==> config.mk <==
export PLATFORM = ihp-sg13g2
export DESIGN_NAME = alu_nibble_sequencer_flat
export DESIGN_NICKNAME = d
export VERILOG_FILES = /design/src/rtl/alu_nibble_sequencer_pkg.sv /design/src/rtl/alu_nibble_sequencer_if.sv /design/src/rtl/alu_nibble_sequencer_carry_step.sv /design/src/rtl/alu_nibble_sequencer.sv /design/src/flat_wrapper.sv
export SDC_FILE = /design/constraint.sdc
export NUM_CORES = 1
export LEC_CHECK = 0
export ABC_AREA = 1
export BUFFER_PORTS_ARGS = -buffer_cell sg13g2_buf_2
export CAP_MARGIN = 0
export CELL_PAD_IN_SITES_DETAIL_PLACEMENT = 1
export CELL_PAD_IN_SITES_GLOBAL_PLACEMENT = 1
export CORE_ASPECT_RATIO = 0.75
export CORE_UTILIZATION = 45
export DETAILED_ROUTE_END_ITERATION = 7
export HOLD_SLACK_MARGIN = 0.05
export PLACE_DENSITY = 0.86
export SYNTH_ARGS = -nofsm -noshare
export SYNTH_HDL_FRONTEND = slang
export SYNTH_SLANG_ARGS = --single-unit
export TNS_END_PERCENT = 1
==> constraint.sdc <==
create_clock -name clk -period 1.3 [get_ports clk]
set_clock_uncertainty 0.05 [all_clocks]
set_input_delay 0.39 -clock clk [delete_from_list [all_inputs] [get_ports clk]]
set_output_delay 0.39 -clock clk [all_outputs]
set_load 0.1 [all_outputs]
==> src/rtl/alu_nibble_sequencer_pkg.sv <==
// Shared types for the nibble-serial ALU sequencer: slice function codes,
// controller states and the arithmetic-op classifier.
package alu_nibble_sequencer_pkg;

  typedef enum logic [2:0] {
    OP_CLR = 3'b000,
    OP_BMA = 3'b001,
    OP_AMB = 3'b010,
    OP_ADD = 3'b011,
    OP_XOR = 3'b100,
    OP_OR  = 3'b101,
    OP_AND = 3'b110,
    OP_SET = 3'b111
  } alu_op_e;

  typedef enum logic [1:0] {
    ST_IDLE = 2'd0,
    ST_BUSY = 2'd1,
    ST_DONE = 2'd2
  } seq_state_e;

  // Only the add/subtract functions chain a carry or borrow between nibbles.
  function automatic logic op_is_arith(alu_op_e op);
    return (op == OP_BMA) || (op == OP_AMB) || (op == OP_ADD);
  endfunction

endpackage

==> src/rtl/alu_nibble_sequencer_if.sv <==
// Request/response handshake plus the 74x381 slice pins, grouped as one bundle.
// master = requester and slice side, slave = the sequencer.
interface alu_nibble_sequencer_if
  import alu_nibble_sequencer_pkg::*;
#(
  parameter int WIDTH = 32
) ();

  logic             req_valid;
  logic             req_ready;
  alu_op_e          req_op;
  logic [WIDTH-1:0] req_a;
  logic [WIDTH-1:0] req_b;
  logic             req_cin;

  logic             rsp_valid;
  logic             rsp_ready;
  logic [WIDTH-1:0] rsp_f;
  logic             rsp_cout;
  logic             rsp_zero;

  logic [3:0]       sl_a;
  logic [3:0]       sl_b;
  alu_op_e          sl_s;
  logic             sl_cn;
  logic [3:0]       sl_f;
  logic             sl_gn;
  logic             sl_pn;

  modport master (
    output req_valid, req_op, req_a, req_b, req_cin, rsp_ready, sl_f, sl_gn, sl_pn,
    input  req_ready, rsp_valid, rsp_f, rsp_cout, rsp_zero, sl_a, sl_b, sl_s, sl_cn
  );

  modport slave (
    input  req_valid, req_op, req_a, req_b, req_cin, rsp_ready, sl_f, sl_gn, sl_pn,
    output req_ready, rsp_valid, rsp_f, rsp_cout, rsp_zero, sl_a, sl_b, sl_s, sl_cn
  );

endinterface

==> src/rtl/alu_nibble_sequencer_carry_step.sv <==
// One ripple step of the carry/borrow chain built from the slice's active-low
// group generate/propagate; logical functions never produce a carry.
module alu_nibble_sequencer_carry_step
  import alu_nibble_sequencer_pkg::*;
(
  input  logic    gn_i,
  input  logic    pn_i,
  input  logic    cin_i,
  input  alu_op_e op_i,
  output logic    cout_o
);

  assign cout_o = op_is_arith(op_i) & (~gn_i | (~pn_i & cin_i));

endmodule

==> src/rtl/alu_nibble_sequencer.sv <==
// Drives one external 4-bit slice LSB nibble first, rippling carry/borrow
// through a register, and returns the WIDTH-bit result on a valid/ready pair.
module alu_nibble_sequencer
  import alu_nibble_sequencer_pkg::*;
#(
  parameter int WIDTH = 32
) (
  input logic                  clk,
  input logic                  rst,
  alu_nibble_sequencer_if.slave seq_io
);

  localparam int NIBBLES = WIDTH / 4;
  localparam int CNT_W   = (NIBBLES > 1) ? $clog2(NIBBLES) : 1;

  seq_state_e       state_q, state_d;
  logic [WIDTH-1:0] a_sh_q, a_sh_d;
  logic [WIDTH-1:0] b_sh_q, b_sh_d;
  logic [WIDTH-1:0] res_q, res_d;
  alu_op_e          op_q, op_d;
  logic             carry_q, carry_d;
  logic             zero_q, zero_d;
  logic [CNT_W-1:0] cnt_q, cnt_d;

  logic accept;
  logic last_nibble;
  logic carry_next;

  assign accept      = (state_q == ST_IDLE) && seq_io.req_valid;
  assign last_nibble = (cnt_q == CNT_W'(NIBBLES - 1));

  alu_nibble_sequencer_carry_step u_carry_step (
    .gn_i   (seq_io.sl_gn),
    .pn_i   (seq_io.sl_pn),
    .cin_i  (carry_q),
    .op_i   (op_q),
    .cout_o (carry_next)
  );

  // NOTE: sequential state uses non-blocking assignments so every register
  // samples pre-edge values and simulation order cannot change behaviour.
  always_ff @(posedge clk) begin
    if (rst) begin
      state_q <= ST_IDLE;
    end else begin
      state_q <= state_d;
    end
  end

  // NOTE: every combinational output gets a default first, so no path can
  // leave it unassigned and infer a latch.
  always_comb begin
    state_d = state_q;
    case (state_q)
      ST_IDLE: if (accept)                               state_d = ST_BUSY;
      ST_BUSY: if (last_nibble)                          state_d = ST_DONE;
      ST_DONE: if (seq_io.rsp_ready)                     state_d = ST_IDLE;
      default:                                           state_d = ST_IDLE;
    endcase
  end

  always_comb begin
    a_sh_d  = a_sh_q;
    b_sh_d  = b_sh_q;
    res_d   = res_q;
    op_d    = op_q;
    carry_d = carry_q;
    zero_d  = zero_q;
    cnt_d   = cnt_q;
    case (state_q)
      ST_IDLE: begin
        if (accept) begin
          a_sh_d  = seq_io.req_a;
          b_sh_d  = seq_io.req_b;
          op_d    = seq_io.req_op;
          carry_d = op_is_arith(seq_io.req_op) & seq_io.req_cin;
          cnt_d   = '0;
        end
      end
      ST_BUSY: begin
        res_d   = {seq_io.sl_f, res_q[WIDTH-1:4]};
        a_sh_d  = a_sh_q >> 4;
        b_sh_d  = b_sh_q >> 4;
        carry_d = carry_next;
        cnt_d   = cnt_q + CNT_W'(1);
        // Flag registered once so it stays put through DONE and reads 0 after reset.
        if (last_nibble) zero_d = (res_d == '0);
      end
      default: ;
    endcase
  end

  always_ff @(posedge clk) begin
    if (rst) begin
      a_sh_q  <= '0;
      b_sh_q  <= '0;
      res_q   <= '0;
      op_q    <= OP_CLR;
      carry_q <= 1'b0;
      zero_q  <= 1'b0;
      cnt_q   <= '0;
    end else begin
      a_sh_q  <= a_sh_d;
      b_sh_q  <= b_sh_d;
      res_q   <= res_d;
      op_q    <= op_d;
      carry_q <= carry_d;
      zero_q  <= zero_d;
      cnt_q   <= cnt_d;
    end
  end

  always_comb begin
    seq_io.req_ready = (state_q == ST_IDLE);
    seq_io.rsp_valid = (state_q == ST_DONE);
    seq_io.rsp_f     = res_q;
    seq_io.rsp_cout  = carry_q;
    seq_io.rsp_zero  = zero_q;
    seq_io.sl_a      = '0;
    seq_io.sl_b      = '0;
    seq_io.sl_s      = OP_CLR;
    seq_io.sl_cn     = 1'b0;
    if (state_q == ST_BUSY) begin
      seq_io.sl_a  = a_sh_q[3:0];
      seq_io.sl_b  = b_sh_q[3:0];
      seq_io.sl_s  = op_q;
      seq_io.sl_cn = carry_q;
    end
  end

endmodule
==> src/flat_wrapper.sv <==
// flat-port wrapper written by rule: the top's interface ports become plain ports
module alu_nibble_sequencer_flat import alu_nibble_sequencer_pkg::*;
#(
  parameter int WIDTH = 32
)
  (clk, rst, seq_io_req_valid, seq_io_req_op, seq_io_req_a, seq_io_req_b, seq_io_req_cin, seq_io_rsp_ready, seq_io_sl_f, seq_io_sl_gn, seq_io_sl_pn, seq_io_req_ready, seq_io_rsp_valid, seq_io_rsp_f, seq_io_rsp_cout, seq_io_rsp_zero, seq_io_sl_a, seq_io_sl_b, seq_io_sl_s, seq_io_sl_cn);
  alu_nibble_sequencer_if #(.WIDTH(WIDTH)) seq_io_i ();
  input logic clk;
  input logic rst;
  input wire logic [$bits(seq_io_i.req_valid)-1:0] seq_io_req_valid;
  input wire logic [$bits(seq_io_i.req_op)-1:0] seq_io_req_op;
  input wire logic [$bits(seq_io_i.req_a)-1:0] seq_io_req_a;
  input wire logic [$bits(seq_io_i.req_b)-1:0] seq_io_req_b;
  input wire logic [$bits(seq_io_i.req_cin)-1:0] seq_io_req_cin;
  input wire logic [$bits(seq_io_i.rsp_ready)-1:0] seq_io_rsp_ready;
  input wire logic [$bits(seq_io_i.sl_f)-1:0] seq_io_sl_f;
  input wire logic [$bits(seq_io_i.sl_gn)-1:0] seq_io_sl_gn;
  input wire logic [$bits(seq_io_i.sl_pn)-1:0] seq_io_sl_pn;
  output wire logic [$bits(seq_io_i.req_ready)-1:0] seq_io_req_ready;
  output wire logic [$bits(seq_io_i.rsp_valid)-1:0] seq_io_rsp_valid;
  output wire logic [$bits(seq_io_i.rsp_f)-1:0] seq_io_rsp_f;
  output wire logic [$bits(seq_io_i.rsp_cout)-1:0] seq_io_rsp_cout;
  output wire logic [$bits(seq_io_i.rsp_zero)-1:0] seq_io_rsp_zero;
  output wire logic [$bits(seq_io_i.sl_a)-1:0] seq_io_sl_a;
  output wire logic [$bits(seq_io_i.sl_b)-1:0] seq_io_sl_b;
  output wire logic [$bits(seq_io_i.sl_s)-1:0] seq_io_sl_s;
  output wire logic [$bits(seq_io_i.sl_cn)-1:0] seq_io_sl_cn;
  assign seq_io_i.req_valid = seq_io_req_valid;
  assign seq_io_i.req_op = seq_io_req_op;
  assign seq_io_i.req_a = seq_io_req_a;
  assign seq_io_i.req_b = seq_io_req_b;
  assign seq_io_i.req_cin = seq_io_req_cin;
  assign seq_io_i.rsp_ready = seq_io_rsp_ready;
  assign seq_io_i.sl_f = seq_io_sl_f;
  assign seq_io_i.sl_gn = seq_io_sl_gn;
  assign seq_io_i.sl_pn = seq_io_sl_pn;
  assign seq_io_req_ready = seq_io_i.req_ready;
  assign seq_io_rsp_valid = seq_io_i.rsp_valid;
  assign seq_io_rsp_f = seq_io_i.rsp_f;
  assign seq_io_rsp_cout = seq_io_i.rsp_cout;
  assign seq_io_rsp_zero = seq_io_i.rsp_zero;
  assign seq_io_sl_a = seq_io_i.sl_a;
  assign seq_io_sl_b = seq_io_i.sl_b;
  assign seq_io_sl_s = seq_io_i.sl_s;
  assign seq_io_sl_cn = seq_io_i.sl_cn;
  alu_nibble_sequencer #(.WIDTH(WIDTH)) u_core (.clk(clk), .rst(rst), .seq_io(seq_io_i));
endmodule
==> results.py, run 1 <==
metrics = {
    "synth": {
        "ys_dominant_reg_cell": "dfrbpq_1",
        "ys_top_cells_by_area": "dfrbpq_1, a21oi_1, o21ai_1",
        "netlist_instances": 566,
        "ys_types": 26,
        "synthesis.area_sq_um": 10300,
        "yosysTopAreaCell": "dfrbpq_1",
        "syn_area_per_cell_sq_um": 18.2,
        "synth_top_area_share_pct": 50.5,
        "yosys_warnings": 1,
        "yosysSeqAreaShare_pct": 50.5,
        "ys_ff_latch": 106,
    },
    "floorplanning": {
        "pin_count": 126,
        "core-area_sq_um": 22400,
        "die_h_microns": 166,
        "die_w_microns": 210,
        "initial_core_util_pct": 45.9,
        "dieArea_sq_um": 34800,
        "taps": 0,
        "num_rows": 34,
    },
    "drt": {
        "dr_wl_metal3_microns": 8950,
        "wl_metal2_microns": 13100,
        "drt-initial-drc-count": 225,
        "vias": 4734,
        "routed_wl_microns": 22400,
        "drc": 0,
        "viasPerCell": 5.45,
        "wl_metal4_microns": 289,
        "avgRoutedWirePerCell_microns": 25.7,
        "drtAntennaViolNets": 0,
        "firstDrtPassIters": 4,
    },
    "sta": {
        "timing.final.max_slew_violations": 0,
        "rsz0062_at_grt": "yes",
        "drv_fanout": 1,
        "worstMarginPinSlew_ns": 0.224,
        "setup_viol": 12,
        "setup_slack_ns": -0.149,
        "timing.fmax_mhz": 690,
        "setup_tns_ns": -1.57,
        "fin_crit_ns": 1.45,
        "hold_slack_ns": 0.222,
        "final-hold-violation-count": 0,
        "relSlewSlack_pct": 91.1,
        "finalCritPeriodShare_pct": 111,
    },
    "worst_setup_path": {
        "crit_path_cell_trace": "inv_4 -> nand2_2 -> buf_8 -> buf_16 -> nor2b_2 -> buf_16",
        "cp.arrival_ns": 1.01,
        "worstPathMaxFanout": 4,
        "critical_path_class": "reg2out",
        "crit_top_cell": "buf_16",
        "worstPathRequired_ns": 0.86,
        "r2r_end": "u_core.seq_io.rsp_f[0]",
        "crit_path_top_delay_cell": "dfrbpq_2",
        "rrSetupSlack_ns": 0.07,
        "r2r_cells": 9,
        "crit_buf_inv": 4,
        "endpoint_kind": "output port",
        "max_stage_delay_ns": 0.19,
        "setup.worst_path.start_class": "register",
        "crit_family": "buffers and inverters",
        "reg2reg_from": "u_core.state_q[1]",
    },
    "pwr": {
        "p_leak_nw": 578,
        "irDropWorstVdd_uv": 6260,
        "powerDensity_nw_per_um2": 685,
    },
    "cts": {
        "h-tree-depth": 4,
        "root_buffer": "buf_8",
        "cts_buffers": 17,
        "cts_tree": "built",
        "cts.clk_slew.worst_paths_ns": 0.03,
        "clk_path_buf_depth": 2,
        "clk_latency_ns": 0.30,
        "cts_num_sinks": 106,
    },
    "place": {
        "dp_hpwl_microns": 17800,
        "gp_congestion": 0.507,
        "numPortBuffers": 125,
    },
    "global_route": {
        "grt_pass1_wl_microns": 35300,
        "grt_usage_pct": 8.71,
        "first_global_vias": 5088,
        "grt_overflow": 0,
        "grt_max_degree": 17,
        "antenna_found_initial": 0,
    },
    "cells_and_area": {
        "syn2layout_area_growth_pct": 29.3,
        "drive_gt1_share_pct": 29.1,
        "insertedDiodeCount": 0,
        "nNetsFinal": 934,
    },
    "min_path": {
        "holdCritStartpoint": "rst",
        "holdPathStages": 2,
        "hold_end": "u_core.state_q[0]",
        "min_path_type": "in2reg",
    },
    "outcome": {
        "status": "finished, violations left",
        "violations": "max-fanout violations, negative setup slack",
    },
    "job": {
        "max_cap_viol_count": 0,
    },
}
## where the power goes
part	switching [mW]	total (mW)	internal, mW
logic	0.851	1.36	0.504
clock network	0.987	2.91	1.93
registers	0.108	4.84	4.74
total	1.95	9.11	7.17
## worst max-delay path by stage
stage	start	slack, ns	depth (start not counted)	endpoint
4_1_cts	u_core.state_q[1]	-0.15	6	seq_io_sl_b[3]
2_1_floorplan	u_core.state_q[1]	-0.13	7	seq_io_sl_a[0]
6_report	u_core.state_q[1]	-0.15	6	seq_io_sl_s[2]
3_5_place_dp	seq_io_req_valid	0.02	7	u_core.a_sh_q[10]
3_3_place_gp	seq_io_req_valid	0.09	7	u_core.a_sh_q[10]
5_1_grt	u_core.state_q[1]	-0.19	6	seq_io_sl_s[2]
## flip-flops by register name (all words and copies together) (netlist names)
signal                  flops
u_core.a_sh_q              32
u_core.cnt_q                3
u_core.b_sh_q              32
u_core.op_q                 3
u_core.seq_io.rsp_zero      1
u_core.state_q              2
u_core.seq_io.rsp_cout      1
u_core.seq_io.rsp_f        32
## timing repair
action / CTS / global route
hold buffers: 0 / 0
setup buffers: 3 / 3
gates resized for setup: 11 / 9
setup endpoints to repair: 14 / 23
## layout make-up
type | instances | area, sq um
inverter | 31 | 180
fill | 1481 | 9090
tie | 106 | 769
clock buffer | 25 | 807
timing repair buffer | 213 | 2540
multi-input combinational | 381 | 3780
clock inverter | 6 | 32.7
sequential | 106 | 5200
## cell usage after synthesis (2+ instances only)
| master | n |
|---|---|
| dfrbpq_1 | 106 |
| a21oi_1 | 97 |
| o21ai_1 | 94 |
| nor2b_1 | 70 |
| a21oi_2 | 54 |
| nor2_1 | 31 |
| inv_1 | 27 |
| buf_8 | 23 |
| buf_16 | 11 |
| a22oi_1 | 8 |
| buf_2 | 8 |
| nand2_1 | 8 |
| nand3_1 | 5 |
| nand2_2 | 4 |
| buf_1 | 3 |
| inv_2 | 3 |
| nor2b_2 | 3 |
| buf_4 | 2 |
| nor3_2 | 2 |
## kinds of logic (layout without fill, tap and decap cells)
| family | after synthesis | after routing | share of synthesized area (%) |
|---|---|---|---|
| compound gates | 253 | 253 | 25.3 |
| buf+inv | 78 | 275 | 13.1 |
| flops | 106 | 106 | 50.5 |
| other cells | 1 | 106 | 0.0705 |
| simple gates | 128 | 128 | 11.1 |
## metal layers
metal   up-vias  track usage, %  share of wire [%]
Metal5        -               0              0.031
Metal4        2               0                1.3
Metal3       56            12.2                 40
Metal2     2161            24.0                 59
Metal1     2515               -                  -
## cell usage in the layout (no fill, tap or decap)
| cell | instances |
|---|---|
| buf_2 | 125 |
| tiehi | 106 |
| dfrbpq_1 | 104 |
| a21oi_1 | 97 |
| o21ai_1 | 94 |
| buf_1 | 66 |
| nor2b_1 | 60 |
| a21oi_2 | 54 |
| inv_1 | 33 |
| nor2_1 | 31 |
| buf_16 | 30 |
| buf_8 | 14 |
| nor2b_2 | 13 |
| a22oi_1 | 8 |
| nand2_1 | 8 |
| nand3_1 | 5 |
| nand2_2 | 4 |
| inv_2 | 3 |
| buf_4 | 3 |
| nor3_2 | 2 |
| dfrbpq_2 | 2 |
| inv_4 | 1 |
| nor2_2 | 1 |
| nor4_2 | 1 |
| nor4_1 | 1 |
| nand4_1 | 1 |
| nand2b_1 | 1 |
## worst register-to-register path, stage delays in order, from the launching register on
cell      delay [ns]
dfrbpq_2        0.19
inv_4           0.03
nand2_2         0.08
buf_8           0.11
buf_16          0.08
buf_1           0.12
inv_2           0.11
buf_2           0.16
o21ai_1         0.09
a21oi_1         0.08
## through the flow
| stage | area, sq um | util, % | instances | setup slack (ns) | power, mW |
|---|---|---|---|---|---|
| after global placement | 12200 | 54.7 | 830 | 0.0892 | 6.13 |
| after CTS | 13200 | 58.9 | 865 | -0.145 | 9.14 |
| after global routing | 13300 | 59.4 | 868 | -0.195 | 9.41 |
| final | 13300 | 59.4 | 868 | -0.149 | 9.11 |
| after floorplan | 11100 | - | 671 | -0.130 | 5.92 |
| after detailed placement | 12300 | 54.7 | 831 | 0.0157 | 6.18 |
No activity file was read; power rests on OpenSTA's default activity.
==> inputs of run 2 (changes only) <==
--- a/config.mk
+++ b/config.mk
@@ -15,6 +15,7 @@
 export DETAILED_ROUTE_END_ITERATION = 7
 export HOLD_SLACK_MARGIN = 0.05
 export PLACE_DENSITY = 0.86
+export SETUP_SLACK_MARGIN = 0.4
 export SYNTH_ARGS = -nofsm -noshare
 export SYNTH_HDL_FRONTEND = slang
 export SYNTH_SLANG_ARGS = --single-unit
==> run 2 against run 1 <==
Compared with the run above: the flow still finishes with violations (max-fanout violations, negative setup slack); critical path depth did not move; first-iteration DRC count grew 66%; cell count up 0.12%; final area increased by 15%; total power grew 7.5%; utilization up 9.2 points; register-to-register slack worse by 0.06 ns; critical path type unchanged; critical endpoint is now seq_io_sl_a[3].
==> results.py, run 2 (same netlist as run 1, synthesis figures left out) <==
metrics = {
    "outcome": {
        "status": "finished, violations left",
        "violations": "max-fanout violations, negative setup slack",
    },
    "sta": {
        "drv_fanout": 1,
        "finalCritPeriodShare_pct": 115,
        "fin_crit_ns": 1.49,
        "setup_slack_ns": -0.192,
        "setup_viol": 14,
        "worstMarginPinSlew_ns": 0.210,
        "relSlewSlack_pct": 91.6,
        "final-hold-violation-count": 0,
        "setup_tns_ns": -1.89,
        "timing.final.max_slew_violations": 0,
        "rsz0062_at_grt": "yes",
        "timing.fmax_mhz": 670,
    },
    "cells_and_area": {
        "mostFrequentLayoutCell": "tiehi",
        "insertedDiodeCount": 0,
        "final_cell_mix": "tiehi, o21ai_1, buf_2",
        "drive_gt1_share_pct": 39.0,
        "post-route-util_pct": 68.6,
        "nNetsFinal": 935,
        "syn2layout_area_growth_pct": 49.3,
    },
    "place": {
        "gp_congestion": 0.507,
        "numPortBuffers": 125,
        "dp_hpwl_microns": 17800,
    },
    "cts": {
        "cts_tree": "built",
        "cts_buffers": 17,
        "cts.clk_slew.worst_paths_ns": 0.03,
        "root_buffer": "buf_8",
        "clk_path_buf_depth": 2,
        "cts_hold_buffers": 0,
        "cts_num_sinks": 106,
        "h-tree-depth": 4,
        "clk_latency_ns": 0.30,
    },
    "pwr": {
        "swShare_pct": 22.5,
        "pwr-share-comb_pct": 19.2,
        "powerDensity_nw_per_um2": 638,
        "internal_power_mw": 7.60,
        "irDropWorstVdd_uv": 7490,
        "seqPwrFrac_pct": 50.3,
        "p_leak_nw": 520,
        "clkPwrFrac_pct": 30.5,
        "p_sw_mw": 2.20,
    },
    "global_route": {
        "first_global_vias": 5301,
        "grt_overflow": 0,
        "grt_usage_pct": 10.4,
        "grt_max_degree": 17,
        "antenna_found_initial": 0,
        "grt_pass1_wl_microns": 40700,
    },
    "worst_setup_path": {
        "worstPathMaxFanout": 7,
        "rrSetupSlack_ns": 0.01,
        "worstPathRequired_ns": 0.86,
        "endpoint_kind": "output port",
        "r2r_cells": 9,
        "reg2reg_from": "u_core.state_q[1]",
        "r2r_end": "u_core.a_sh_q[15]",
        "setup.worst_path.start_class": "register",
        "cp.arrival_ns": 1.05,
        "critical_path_class": "reg2out",
    },
    "job": {
        "max_cap_viol_count": 0,
    },
    "drt": {
        "dr_wl_metal3_microns": 10700,
        "vias": 5248,
        "avgRoutedWirePerCell_microns": 34.2,
        "drt-initial-drc-count": 374,
        "viasPerCell": 6.04,
        "wl_metal2_microns": 17500,
        "drc": 0,
        "firstDrtPassIters": 5,
        "drtAntennaViolNets": 0,
        "routed_wl_microns": 29700,
        "wl_metal4_microns": 1560,
    },
    "floorplanning": {
        "initial_core_util_pct": 45.9,
        "num_rows": 34,
        "dieArea_sq_um": 34800,
        "pin_count": 126,
        "taps": 0,
        "die_w_microns": 210,
        "core-area_sq_um": 22400,
        "die_h_microns": 166,
    },
    "min_path": {
        "min_path_type": "in2reg",
        "hold_end": "u_core.b_sh_q[1]",
        "holdPathStages": 3,
        "holdCritStartpoint": "seq_io_req_b[1]",
    },
}
==> run 2: cell types whose count changed in the layout (fill, tap and decap cells not counted), moves of 6 or more <==
cell      before  now
a21oi_1       97   86
buf_8         14   31
buf_1         66   34
nor2b_2       13   21
dfrbpq_1     104   73
buf_2        125   93
dfrbpq_2       2   33
nor2b_1       60   52
buf_4          3    9
buf_16        30   72
a21oi_2       54   65
==> run 2: power by group through the flow <==
| stage | combinational, mW | clock, mW | sequential [mW] |
|---|---|---|---|
| after global routing | 1.98 | 3.14 | 4.95 |
| final | 1.88 | 2.99 | 4.93 |
| after CTS | 1.64 | 2.97 | 4.91 |
| after global placement | 1.25 | 0 | 4.87 |
| after detailed placement | 1.30 | 0 | 4.88 |
| after floorplan | 0.799 | 0 | 5.12 |
==> run 2: layer usage <==
layer | track usage [%] | part of all wire, % | up-vias
Metal4 | 0.989 | 5.3 | 0
Metal1 | - | - | 2513
Metal5 | 0 | 0 | -
Metal2 | 29.4 | 59 | 2567
Metal3 | 13.1 | 36 | 168
==> run 2: how the worst max path moves through the flow <==
| stage | from | endpoint | cells past startpoint | slack (ns) |
|---|---|---|---|---|
| after floorplan | u_core.state_q[1] | seq_io_sl_a[0] | 7 | -0.13 |
| after detailed placement | seq_io_req_valid | u_core.a_sh_q[10] | 7 | 0.02 |
| after global placement | seq_io_req_valid | u_core.a_sh_q[10] | 7 | 0.09 |
| final | u_core.state_q[1] | seq_io_sl_a[3] | 6 | -0.19 |
| after global routing | u_core.state_q[1] | seq_io_sl_a[2] | 6 | -0.25 |
| after CTS | u_core.state_q[1] | seq_io_sl_b[3] | 6 | -0.15 |
==> run 2: area by class of cell <==
cell class                      count  area (sq um)
Fill cell                        1308          7030
Sequential cell                   106          5250
Timing Repair Buffer              214          4410
Multi-Input combinational cell    381          3880
Clock buffer                       25           807
Tie cell                          106           769
Inverter                           31           212
Clock inverter                      6          32.7
==> run 2: metrics by stage <==
| step | power (mW) | instances | hold slack, ns | worst slack (ns) | instance area [sq um] |
|---|---|---|---|---|---|
| 3_5_place_dp | 6.18 | 831 | 0.236 | 0.0157 | 12300 |
| 3_3_place_gp | 6.13 | 830 | 0.223 | 0.0892 | 12200 |
| 2_1_floorplan | 5.92 | 671 | 0.214 | -0.130 | 11100 |
| 5_1_grt | 10.1 | 869 | 0.211 | -0.254 | 15400 |
| 6_report | 9.80 | 869 | 0.236 | -0.192 | 15400 |
| 4_1_cts | 9.52 | 865 | 0.206 | -0.145 | 14700 |
==> run 2: repair_timing <==
item / CTS / global route
pin swaps: 27 / 59
setup endpoints to repair: 154 / 152
resized for setup: 199 / 69
setup buffers: 3 / 4
==> run 2: worst max-delay path, cell delays in order, from the launching register on <==
cell and delay (ns):
dfrbpq_2 0.20, inv_4 0.03, nand2_2 0.08, buf_8 0.10, buf_16 0.08, nor2b_2 0.13, buf_16 0.13
==> inputs of run 3 (changes only) <==
--- a/config.mk
+++ b/config.mk
@@ -13,10 +13,11 @@
 export CORE_ASPECT_RATIO = 0.75
 export CORE_UTILIZATION = 45
 export DETAILED_ROUTE_END_ITERATION = 7
+export GPL_TIMING_DRIVEN = 0
 export HOLD_SLACK_MARGIN = 0.05
 export PLACE_DENSITY = 0.86
 export SETUP_SLACK_MARGIN = 0.4
 export SYNTH_ARGS = -nofsm -noshare
 export SYNTH_HDL_FRONTEND = slang
 export SYNTH_SLANG_ARGS = --single-unit
-export TNS_END_PERCENT = 1
+export TNS_END_PERCENT = 5
==> run 3 against run 2 <==
Compared with the run above: the flow still finishes with violations (max-fanout violations, negative setup slack); sequential power about the same; worst hold slack worse by 0.017 ns; combinational power grew 9%; clock power up 2%; critical path depth increased by 6; flip-flop and latch count stayed put; wire length is 15% higher; worst setup slack lost 0.38 ns; via count is 7.2% higher; highest routed layer unchanged.
==> results.py, run 3 (same netlist as run 1, synthesis figures left out) <==
metrics = {
    "global_route": {
        "grt_pass1_wl_microns": 45700,
        "grt_usage_pct": 11.8,
        "antenna_found_initial": 0,
        "grt_overflow": 0,
        "grt_max_degree": 17,
        "first_global_vias": 5686,
    },
    "sta": {
        "finalCritPeriodShare_pct": 144,
        "setup_slack_ns": -0.569,
        "timing.final.max_slew_violations": 0,
        "setup_tns_ns": -13.90,
        "fin_crit_ns": 1.87,
        "timing.fmax_mhz": 535,
        "worstMarginPinSlew_ns": 0.275,
        "final-hold-violation-count": 0,
        "drv_fanout": 1,
        "setup_viol": 75,
        "relSlewSlack_pct": 89.0,
        "rsz0062_at_grt": "yes",
    },
    "worst_setup_path": {
        "crit_family": "buffers and inverters",
        "max_stage_delay_ns": 0.20,
        "critical_path_class": "reg2out",
        "crit_top_cell": "buf_16",
        "worstPathMaxFanout": 8,
        "crit_buf_inv": 10,
        "crit_path_cell_trace": "inv_4 -> nand2_2 -> buf_16 -> buf_16 -> buf_16 -> buf_16 -> buf_16 -> buf_16 -> buf_16 -> buf_16 -> nor2b_2 -> buf_8",
        "endpoint_kind": "output port",
        "cp.arrival_ns": 1.43,
        "crit_path_top_delay_cell": "dfrbpq_2",
        "setup.worst_path.start_class": "register",
        "worstPathRequired_ns": 0.86,
    },
    "floorplanning": {
        "dieArea_sq_um": 34800,
        "pin_count": 126,
        "num_rows": 34,
        "core-area_sq_um": 22400,
        "die_h_microns": 166,
        "die_w_microns": 210,
        "taps": 0,
        "initial_core_util_pct": 45.9,
    },
    "drt": {
        "vias": 5626,
        "viasPerCell": 6.30,
        "drtAntennaViolNets": 0,
        "avgRoutedWirePerCell_microns": 38.3,
        "drt-initial-drc-count": 420,
        "drc": 0,
        "firstDrtPassIters": 5,
        "routed_wl_microns": 34200,
    },
    "cts": {
        "cts_hold_buffers": 0,
        "cts_tree": "built",
        "cts.clk_slew.worst_paths_ns": 0.03,
        "root_buffer": "buf_8",
        "cts_buffers": 17,
        "h-tree-depth": 4,
        "clk_latency_ns": 0.30,
        "cts_num_sinks": 106,
        "clk_path_buf_depth": 2,
    },
    "pwr": {
        "powerDensity_nw_per_um2": 640,
        "p_leak_nw": 497,
        "finalPower_mw": 10.0,
        "irDropWorstVdd_uv": 12200,
    },
    "place": {
        "dp_hpwl_microns": 20400,
        "dpl_cell_area_sq_um": 12600,
        "dp_cells": 841,
        "numPortBuffers": 124,
        "gp_congestion": 0.510,
        "dp_slack_ns": -1.77,
    },
    "job": {
        "max_cap_viol_count": 0,
    },
    "cells_and_area": {
        "drive_gt1_share_pct": 39.9,
        "mostFrequentLayoutCell": "tiehi",
        "nNetsFinal": 958,
        "fin_area_sq_um": 15700,
        "syn2layout_area_growth_pct": 52.4,
        "final_cell_mix": "tiehi, buf_2, o21ai_1",
        "insertedDiodeCount": 0,
        "final_cells": 893,
    },
    "outcome": {
        "violations": "max-fanout violations, negative setup slack",
        "status": "finished, violations left",
    },
    "min_path": {
        "min_path_type": "in2reg",
    },
}
[run 3: cell count changes in the layout (fill, tap and decap cells not counted), moves of 4 or more]
| cell | change |
|---|---|
| buf_16 | -4 |
| nor2b_1 | +8 |
| a21oi_1 | -4 |
| a21oi_2 | +4 |
| buf_2 | +4 |
| buf_8 | +18 |
| nor2b_2 | -8 |
[run 3: worst paths after layout]
path / from / to / slack [ns] / cells past startpoint
setup / recovery: u_core.state_q[1] / seq_io_sl_a[0] / -0.57 / 12
hold / removal: rst / u_core.cnt_q[2] / 0.22 / 2
setup reg to reg: u_core.state_q[1] / u_core.b_sh_q[25] / -0.23 / 15
hold reg to reg: u_core.a_sh_q[28] / u_core.a_sh_q[28] / 0.27 / 2
[run 3: final cells by class]
cell class	instances	area, sq um
plain buffers	47	1160
clock buffers	26	815
clock inverters	6	32.7
fillers	1311	6710
inverters	31	189
multi-input cells	381	3880
flip-flops and latches	106	5250
tie cells	106	769
repair buffers	190	3580
[run 3: per-layer routing]
metal	GRT usage (%)	up-vias	routed length (microns)
Metal5	0	-	0
Metal4	0.533	0	1580
Metal2	31.1	2835	19100
Metal3	17.1	236	13500
Metal1	-	2555	-
[run 3: metrics by stage]
stage | hold WS [ns] | util, %
2_1_floorplan | 0.214 | -
3_3_place_gp | 0.224 | 54.6
3_5_place_dp | 0.234 | 56.0
4_1_cts | 0.194 | 66.9
5_1_grt | 0.188 | 70.0
6_report | 0.219 | 70.0
[run 3: report_power, final]
| part | switching, mW | total (mW) | internal (mW) |
|---|---|---|---|
| Combinational | 1.06 | 2.05 | 0.990 |
| Sequential | 0.170 | 4.93 | 4.76 |
| Clock | 1.13 | 3.06 | 1.94 |
[run 3: timing repair]
action	4_1_cts	5_1_grt
setup buffers	8	12
pin swaps	1	18
setup endpoints to repair	152	154
gates resized for setup	180	91
